<file path="src/rtl/shift_unit_pkg.sv">
// Shared encodings for the iterative shifter: ALU decoder select codes and FSM states.
package shift_unit_pkg;

    localparam int unsigned SEL_W = 2;

    localparam logic [SEL_W-1:0] SEL_PASS = 2'b00;
    localparam logic [SEL_W-1:0] SEL_SLL  = 2'b01;
    localparam logic [SEL_W-1:0] SEL_SRL  = 2'b10;
    localparam logic [SEL_W-1:0] SEL_SRA  = 2'b11;

    typedef enum logic [1:0] {
        ST_IDLE  = 2'd0,
        ST_SHIFT = 2'd1,
        ST_DONE  = 2'd2
    } state_t;

endpackage

</file>
<file path="src/rtl/shift_unit.sv">
// Iterative one-bit-per-clock shifter with start/busy/done handshake for
// the execute stage; pass and zero-amount requests complete in one cycle.
module shift_unit
    import shift_unit_pkg::*;
#(
    parameter int unsigned WIDTH   = 32,
    parameter int unsigned SHAMT_W = 5
) (
    input  logic               clk,
    input  logic               rst,
    input  logic               start,
    input  logic [SEL_W-1:0]   shift_sel,
    input  logic [WIDTH-1:0]   operand,
    input  logic [SHAMT_W-1:0] shamt,
    output logic               busy,
    output logic               done,
    output logic [WIDTH-1:0]   result
);

    state_t             state_q, state_d;
    logic [WIDTH-1:0]   data_q, data_d;
    logic [SEL_W-1:0]   op_q, op_d;
    logic [SHAMT_W-1:0] cnt_q, cnt_d;
    logic               busy_q, busy_d;
    logic               done_q, done_d;

    function automatic logic [WIDTH-1:0] shift_one(input logic [SEL_W-1:0] op,
                                                   input logic [WIDTH-1:0] d);
        case (op)
            SEL_SLL: return {d[WIDTH-2:0], 1'b0};
            SEL_SRL: return {1'b0, d[WIDTH-1:1]};
            SEL_SRA: return {d[WIDTH-1], d[WIDTH-1:1]};
            default: return d;
        endcase
    endfunction

    // Next-state, datapath and registered-output decode
    always_comb begin
        state_d = state_q;
        data_d  = data_q;
        op_d    = op_q;
        cnt_d   = cnt_q;

        case (state_q)
            ST_IDLE, ST_DONE: begin
                if (start) begin
                    data_d = operand;
                    op_d   = shift_sel;
                    cnt_d  = shamt;
                    if (shift_sel == SEL_PASS || shamt == SHAMT_W'(0)) begin
                        state_d = ST_DONE;
                    end else begin
                        state_d = ST_SHIFT;
                    end
                end else begin
                    state_d = ST_IDLE;
                end
            end
            ST_SHIFT: begin
                data_d = shift_one(op_q, data_q);
                cnt_d  = cnt_q - SHAMT_W'(1);
                if (cnt_q == SHAMT_W'(1)) begin
                    state_d = ST_DONE;
                end
            end
            default: state_d = ST_IDLE;
        endcase

        busy_d = (state_d == ST_SHIFT);
        done_d = (state_d == ST_DONE);
    end

    always_ff @(posedge clk) begin
        if (!rst) begin
            state_q <= ST_IDLE;
            data_q  <= '0;
            op_q    <= SEL_PASS;
            cnt_q   <= '0;
            busy_q  <= 1'b0;
            done_q  <= 1'b0;
        end else begin
            state_q <= state_d;
            data_q  <= data_d;
            op_q    <= op_d;
            cnt_q   <= cnt_d;
            busy_q  <= busy_d;
            done_q  <= done_d;
        end
    end

    assign busy   = busy_q;
    assign done   = done_q;
    assign result = data_q;

endmodule
</file>
<file path="config.mk">
export PLATFORM = asap7
export DESIGN_NAME = shift_unit
export DESIGN_NICKNAME = d
export VERILOG_FILES = /design/src/rtl/shift_unit_pkg.sv /design/src/rtl/shift_unit.sv
export SDC_FILE = /design/constraint.sdc
export NUM_CORES = 1
export LEC_CHECK = 0
export BUFFER_PORTS_ARGS = -buffer_cell BUFx2_ASAP7_75t_R
export CAP_MARGIN = 20
export CELL_PAD_IN_SITES_DETAIL_PLACEMENT = 1
export CELL_PAD_IN_SITES_GLOBAL_PLACEMENT = 1
export CORE_MARGIN = 1
export CORE_UTILIZATION = 30
export CORNER = WC
export DETAILED_ROUTE_END_ITERATION = 6
export PLACE_DENSITY = 0.66
export SLEW_MARGIN = 20
export SYNTH_ARGS = -nofsm -noshare
export SYNTH_HDL_FRONTEND = slang
export SYNTH_SLANG_ARGS = --single-unit
export TNS_END_PERCENT = 20
</file>
<file path="constraint.sdc">
# times in ps, capacitances in fF
create_clock -name clk -period 520 [get_ports clk]
set_clock_uncertainty 20 [all_clocks]
set_input_delay 104 -clock clk [delete_from_list [all_inputs] [get_ports clk]]
set_output_delay 104 -clock clk [all_outputs]
set_load 2 [all_outputs]
</file>
# Yosys cells after proc, flatten, opt, wreduce, memory -nomap -nowiden
# Cells that the tools add are included.
dict set report op_classes {
  add_sub_neg 1
  n_eq_ne 12
  mux 9
  reduce_logical 10
}
# operator count
set op_table {}
lappend op_table {{one-hot mux 32 bit (3 select lines)} 1}
lappend op_table {{one-hot mux 32 bit (2 select lines)} 1}
lappend op_table {{two-way mux 32 bit} 1}
lappend op_table {{one-hot mux 5 bit (2 select lines)} 1}
lappend op_table {{== test 2 bit, second input constant} 4}
lappend op_table {{== test 2 x 1 -> 1 bit, second input constant} 3}
lappend op_table {{two-way mux 2 bit} 3}
lappend op_table {{== test 5 x 1 -> 1 bit, second input constant} 1}
lappend op_table {{zero test 5 bit} 1}
lappend op_table {{two-way mux 5 bit} 1}
lappend op_table {{subtractor 5 x 1 -> 5 bit, second input constant} 1}
lappend op_table {{zero test 2 bit} 2}
lappend op_table {{inequality test 2 bit, second input constant} 2}
lappend op_table {{inequality test 4 x 1 -> 1 bit, second input constant} 1}
lappend op_table {{one-hot mux 2 bit (2 select lines)} 1}
lappend op_table {{AND reduction 2 bit} 2}
lappend op_table {{AND reduction 4 bit} 1}
lappend op_table {{inequality test 3 x 1 -> 1 bit, second input constant} 1}
lappend op_table {{AND reduction 3 bit} 1}
lappend op_table {{nonzero test 2 bit} 1}
lappend op_table {{OR reduction 2 bit} 1}
lappend op_table {{logical OR 1 bit} 1}
dict set report totals {
  ff_bits 43
  in_bits 42
  out_inout_bits 34
  wordCells 39
}

# Logic depth before layout (Yosys ltp)
# Gate-level depths: netlist of run 1.
dict set report logic_depth {
  ltp_word 6
  depth_mapped 7
  ltp_nobuf 4
}

# Least setup slack after synthesis of run 1
# Ideal clock, no wire load.
dict set report synth_timing {
  path_type {input to register}
  startpoint {input port start}
  endpoint {register data_q[10], in the netlist result[10]}
  setup_ps 27.3
  arrival_time_ps 338.8
  required_time_ps 472.7
  setup_slack_ps 133.9
  cell_stages 5
  path_buffers 2
  path_cell_list {NAND2x1 > OA31x2 > BUFx2 > OA211x2 > BUFx3}
}
dict set report synth_via {
  elab_chain_cells 2
}
# item line
set synth_rtl {}
lappend synth_rtl {{start, declared} shift_unit.sv:11} ;# input logic start,
lappend synth_rtl {{inequality test 2 bit (no line)} n/a}
lappend synth_rtl {{AND reduction 3 bit (no line)} n/a}
lappend synth_rtl {{end signal, assigned} shift_unit.sv:83} ;# data_q <= data_d;
lappend synth_rtl {{end, declared} shift_unit.sv:21} ;# logic [WIDTH-1:0] data_q, data_d;
# Every way passes these cells.
# A chain may end at the register's enable or synchronous reset.

==> results of run 1 <==
[power breakdown]
| group | leakage, nW | switching, mW | internal (mW) | total, mW |
|---|---|---|---|---|
| Clock | 21.1 | 0.0252 | 0.0320 | 0.0573 |
| Sequential | 117 | 0.0107 | 0.0879 | 0.0987 |
| Combinational | 381 | 0.0431 | 0.0459 | 0.0894 |
[area by class of cell]
| cell class | count | area, sq um | share of cell area |
|---|---|---|---|
| flip-flops and latches | 41 | 12.0 | 0.264 |
| inverters | 38 | 1.72 | 0.0378 |
| clock inverters | 1 | 0.0729 | 0.00160 |
| repair buffers | 83 | 6.18 | 0.136 |
| clock buffers | 7 | 1.06 | 0.0234 |
| multi-input cells | 225 | 22.0 | 0.484 |
| well taps | 84 | 2.45 | 0.0538 |
[cell usage in the layout, fill, tap and decap left out, drive strengths merged]
| cell | netlist | layout |
|---|---|---|
| OAI21 | 2 | 2 |
| AO21 | 62 | 62 |
| BUF | 62 | 90 |
| OR2 | 1 | 1 |
| AND3 | 2 | 2 |
| OA211 | 34 | 34 |
| DFFHQN | 41 | 41 |
| AOI211 | 2 | 2 |
| AND4 | 2 | 2 |
| INV | 38 | 39 |
| OR5 | 1 | 1 |
| NOR2 | 30 | 30 |
| OA21 | 38 | 38 |
| AND5 | 1 | 1 |
| AND2 | 4 | 4 |
| AO32 | 4 | 4 |
| OA31 | 1 | 1 |
| XOR2 | 1 | 1 |
| OR3 | 4 | 4 |
| AOI21 | 2 | 2 |
| XNOR2 | 1 | 1 |
| NAND2 | 33 | 33 |
[critical path, stage by stage (launching register included)]
cell	delay, ps
DFFHQNx1	116
INVx2	29
BUFx2	67
BUFx2	52
[per-stage QoR]
stage	hold WS [ps]	total power, mW	instance area [sq um]
floorplan	72.8	0.184	41.0
global placement	78.8	0.191	44.4
detailed placement	77.0	0.192	44.4
CTS	36.2	0.247	45.5
global route	34.8	0.255	45.5
finish	36.9	0.245	45.5
[registers in the layout, indices dropped and copies added, names as in the netlist]
name     flops
busy         1
result      32
state_q      1
cnt_q        5
op_q         2
[path summary, 6_finish.rpt]
kind	to	slack (ps)	depth (start not counted)
max	done	46	3
max reg2reg	result[0]	83	5
min	result[31]	37	3
min reg2reg	result[0]	77	2
[per-layer routing]
layer	global-route usage	part of all wire	routed length [microns]
M2	0.144	0.43	405
M3	0.113	0.46	426
M4	0.0187	0.073	68
M5	0.0184	0.035	33
M6	0	0	0
M7	0	0	0
[kinds of logic (layout without fill, tap and decap cells)]
group | count (synthesis) | count (layout)
AO/OA/AOI/OAI | 145 | 145
XOR/XNOR | 2 | 2
buffers and inverters | 100 | 129
flip-flops | 41 | 41
AND/OR/NAND/NOR | 78 | 78
==> reports/metrics.cfg, run 1 <==
[place]
port-buffer-count=75
dp_cells=471
place_ws_ps=90.2
gp_congestion=0.523
dp_hpwl_microns=683

[synth]
yosys.area_share.xor_xnor=0.00783
synth_nets=408
synth_comb_area_leader=compound AO/OA/AOI/OAI gates
seq_area_frac_synth=0.292
synth_most_common_cell=AO21x1
synth_ff_type=DFFHQNx1
ys_ff_latch=41
synthSimpleGateAreaFrac=0.169
synth.avg_cell_area_sq_um=0.112
yosys-top-cells-area=DFFHQNx1, AO21x1, OA211x2
netlist_area_sq_um=41.0
synth_common_cells=AO21x1, DFFHQNx1, OA21x2, INVx1, OA211x2
synth_warnings=1
async_flop_share=0
synthAdderAreaFrac=0
synth_largest_area_cell=DFFHQNx1
yosysUniqueCellTypes=27
synth_compound_area_frac=0.361
syn_inst=366
synth_top_area_frac=0.292

[cells_and_area]
final_core_util=0.346
drive_above_1_share=0.443
fin_cells=479
fin_nets=436
fillerInstances=818
syn_to_final_growth_pct=11.1
antenna_cells=0

[global_routing]
grt_pass1_vias=3069
grt_use_total=0.0603
grt_overflow_total=0
grt_pass1_wl_mm=1.49
grt_max_degree=63

[floorplan]
pin_count=76
die_width_microns=13.7
dieArea_sq_um=187
core_region_area_sq_um=132
die_y_microns=13.7
start_util=0.311
rows=42

[detailed_routing]
vias=3114
dr.pass1.iters=3
drc=0
wire_per_inst_microns=1.95
viasPerCell=6.50
drt_iter0_markers=75
postRouteAntennaNets=0
drt-total-wl_microns=934

[cts]
post_cts_resized=0
clk_pin_slew_ps=39
root_buffer=BUFx4
cts-hold-fix-buffers=0
cts_setup_buffers=0
cts.path.max_buffers=2
clk_latency_ps=82
cts_made_buffers=5
htree_levels=2
cts_tree=built
numClockSinks=41

[hold_path]
hold_start=operand[31]
worstHoldPathType=in2reg

[critical_path]
startpoint=state_q[1]
critPathMaxFanout=15
required_ps=396
regToRegStartpoint=busy
cp-end-kind=output pin
cp-start-kind=flop
worstSetupPathType=reg2out
cp.arrival_ps=350

[sta]
worst_slew_pin_slew_ps=205
finalSetupViolations=0
fin_crit_sh=0.911
fmax_ghz=2.11
setup_tns_ps=0
slew_headroom=0.360
period_minus_slack_ps=474
final_hold_viol_count=0
rsz0062_at_grt=no
finalMaxSlewViolations=0
setup_ws_ps=46.3

[power_and_ir_drop]
cellLeakagePower_nw=520
powerDensity_nw_per_um2=5390
peakVddDrop_mv=1.46

[flow_run]
drv_cap=0

[outcome]
outcome=complete, no violations

Note: power is estimated with default switching activity, not from simulation.
==> run 2: changes to the inputs <==
--- a/config.mk
+++ b/config.mk
@@ -14,6 +14,7 @@
 export CORNER = WC
 export DETAILED_ROUTE_END_ITERATION = 6
 export PLACE_DENSITY = 0.66
+export REMOVE_ABC_BUFFERS = 1
 export SLEW_MARGIN = 20
 export SYNTH_ARGS = -nofsm -noshare
 export SYNTH_HDL_FRONTEND = slang
==> reports/metrics.cfg, run 2 (synthesized netlist as in run 1, its figures left out) <==
[critical_path]
cp_num_buf_inv=2  ; -1
worstSetupPathType=reg2reg
cp_cell_sequence=BUFx5 > INVx4 > AND2x2 > OA211x2 > AOI211x1
required_ps=558  ; +162 ps
cp-start-kind=flop
cp.arrival_ps=491  ; +141 ps
critPathMaxFanout=37  ; +22
cp-end-kind=flop
critical-path-top-delay-family=compound AO/OA/AOI/OAI gates
slowest_delay_ps=98  ; -17 ps
crit_path_top_delay_cell=OA211x2

[flow_run]
drv_cap=0  ; unchanged

[power_and_ir_drop]
combPwrFrac=0.391  ; +0.027
p_seq_frac=0.429  ; +0.027
peakVddDrop_mv=1.26  ; -14%
p_int_mw=0.152  ; -8.5%
powerDensity_nw_per_um2=5100  ; -5.5%
cellLeakagePower_nw=507  ; -2.4%
switching_power_mw=0.0768  ; -2.8%
clkPwrFrac=0.180  ; -0.053
p_sw_frac=0.335  ; +0.0133

[place]
gp_congestion=0.525  ; +0.32%
dp_hpwl_microns=667  ; -2.3%
port-buffer-count=75  ; unchanged
dpl-instance-area_sq_um=44.2  ; -0.36%
dp_cells=469  ; -0.42%
place_ws_ps=72.6  ; -17.6 ps

[sta]
setup_ws_ps=67.0  ; +20.6 ps
fin_crit_sh=0.871  ; -0.0396
worst_slew_pin_slew_ps=199  ; -5.79 ps
fmax_ghz=2.21  ; +4.5%
final_hold_viol_count=0  ; unchanged
rsz0062_at_grt=no
slew_headroom=0.379  ; +0.0181
finalMaxSlewViolations=0  ; unchanged
finalSetupViolations=0  ; unchanged
setup_tns_ps=0  ; unchanged
period_minus_slack_ps=453  ; -20.6 ps

[outcome]
outcome=complete, no violations

[global_routing]
grt_pass1_wl_mm=1.50  ; +0.60%
grt_pass1_vias=3100  ; +1.0%
grt_max_degree=63  ; unchanged
grt_overflow_total=0  ; unchanged
grt_use_total=0.0605  ; +0.000231

[floorplan]
dieArea_sq_um=187  ; unchanged
die_width_microns=13.7  ; unchanged
start_util=0.311  ; unchanged
core_region_area_sq_um=132  ; unchanged
pin_count=76  ; unchanged
die_y_microns=13.7  ; unchanged
rows=42  ; unchanged

[cells_and_area]
largest_reg_flops=32  ; unchanged
final_common_cell=BUFx2
fin_nets=434  ; -0.46%
fillerInstances=822  ; +0.49%
antenna_cells=0  ; unchanged
final_cell_mix=BUFx2, AO21x1, DFFHQNx1, OA21x2, INVx1
syn_to_final_growth_pct=9.68
drive_above_1_share=0.440  ; -0.00283
fin_cells=477  ; -0.42%
finalInstanceArea_sq_um=44.9  ; -1.2%

[cts]
clk_pin_slew_ps=36  ; -3 ps
cts.path.max_buffers=2  ; unchanged
cts_tree=built
post_cts_resized=0  ; unchanged
root_buffer=BUFx4
htree_levels=2  ; unchanged
clk_latency_ps=81  ; about the same
cts_made_buffers=5  ; unchanged
cts_setup_buffers=0  ; unchanged
numClockSinks=41  ; unchanged
cts-hold-fix-buffers=0  ; unchanged

[detailed_routing]
postRouteAntennaNets=0  ; unchanged
viasPerCell=6.52  ; +0.32%
vias=3111  ; -0.096%
dr.pass1.iters=3  ; unchanged
drt-total-wl_microns=928  ; -0.64%
wire_per_inst_microns=1.95  ; -0.23%
drt_iter0_markers=49  ; -35%
drc=0  ; unchanged

[hold_path]
worstHoldPathType=in2reg

run 2: stage by stage:
step	power [mW]	hold slack, ps	utilization
4_1_cts	0.231	39.5	0.341
6_report	0.229	43.0	0.341
3_3_place_gp	0.191	76.8	0.336
2_1_floorplan	0.169	72.8	-
5_1_grt	0.239	38.9	0.341
3_5_place_dp	0.191	78.5	0.336
run 2: cell type report:
class | count | area (sq um) | share of cell area
multi-input cells | 225 | 22.0 | 0.490
flip-flops and latches | 41 | 12.0 | 0.267
inverters | 38 | 1.72 | 0.0383
repair buffers | 81 | 6.02 | 0.134
clock buffers | 8 | 0.729 | 0.0162
well taps | 84 | 2.45 | 0.0545
run 2: worst min-delay path: cells and delay by family:
kind	cells	cell delay (ps)
AOI/OAI and AO/OA	2	36
buffers and inverters	1	27
run 2: per-layer routing:
layer,track usage,routed length [microns],vias up,part of all wire
M1,-,-,1255,-
M2,0.143,416,1675,0.45
M3,0.114,414,140,0.45
M4,0.0202,60,41,0.065
M5,0.0180,36,0,0.039
M6,0,0,0,0
M7,0,0,-,0
run 2: final timing paths:
path | to | depth (start not counted) | from | slack (ps)
setup / recovery | result[31] | 5 | busy | 67
setup reg to reg | result[31] | 5 | busy | 67
hold reg to reg | result[31] | 1 | result[31] | 78
hold / removal | result[31] | 3 | operand[31] | 43
run 2: power groups by stage:
stage | logic [mW] | clock network, mW | registers [mW]
2_1_floorplan | 0.0642 | 0 | 0.105
3_3_place_gp | 0.0895 | 0 | 0.101
3_5_place_dp | 0.0901 | 0 | 0.101
4_1_cts | 0.0904 | 0.0424 | 0.0984
5_1_grt | 0.0948 | 0.0448 | 0.0992
6_report | 0.0894 | 0.0412 | 0.0983
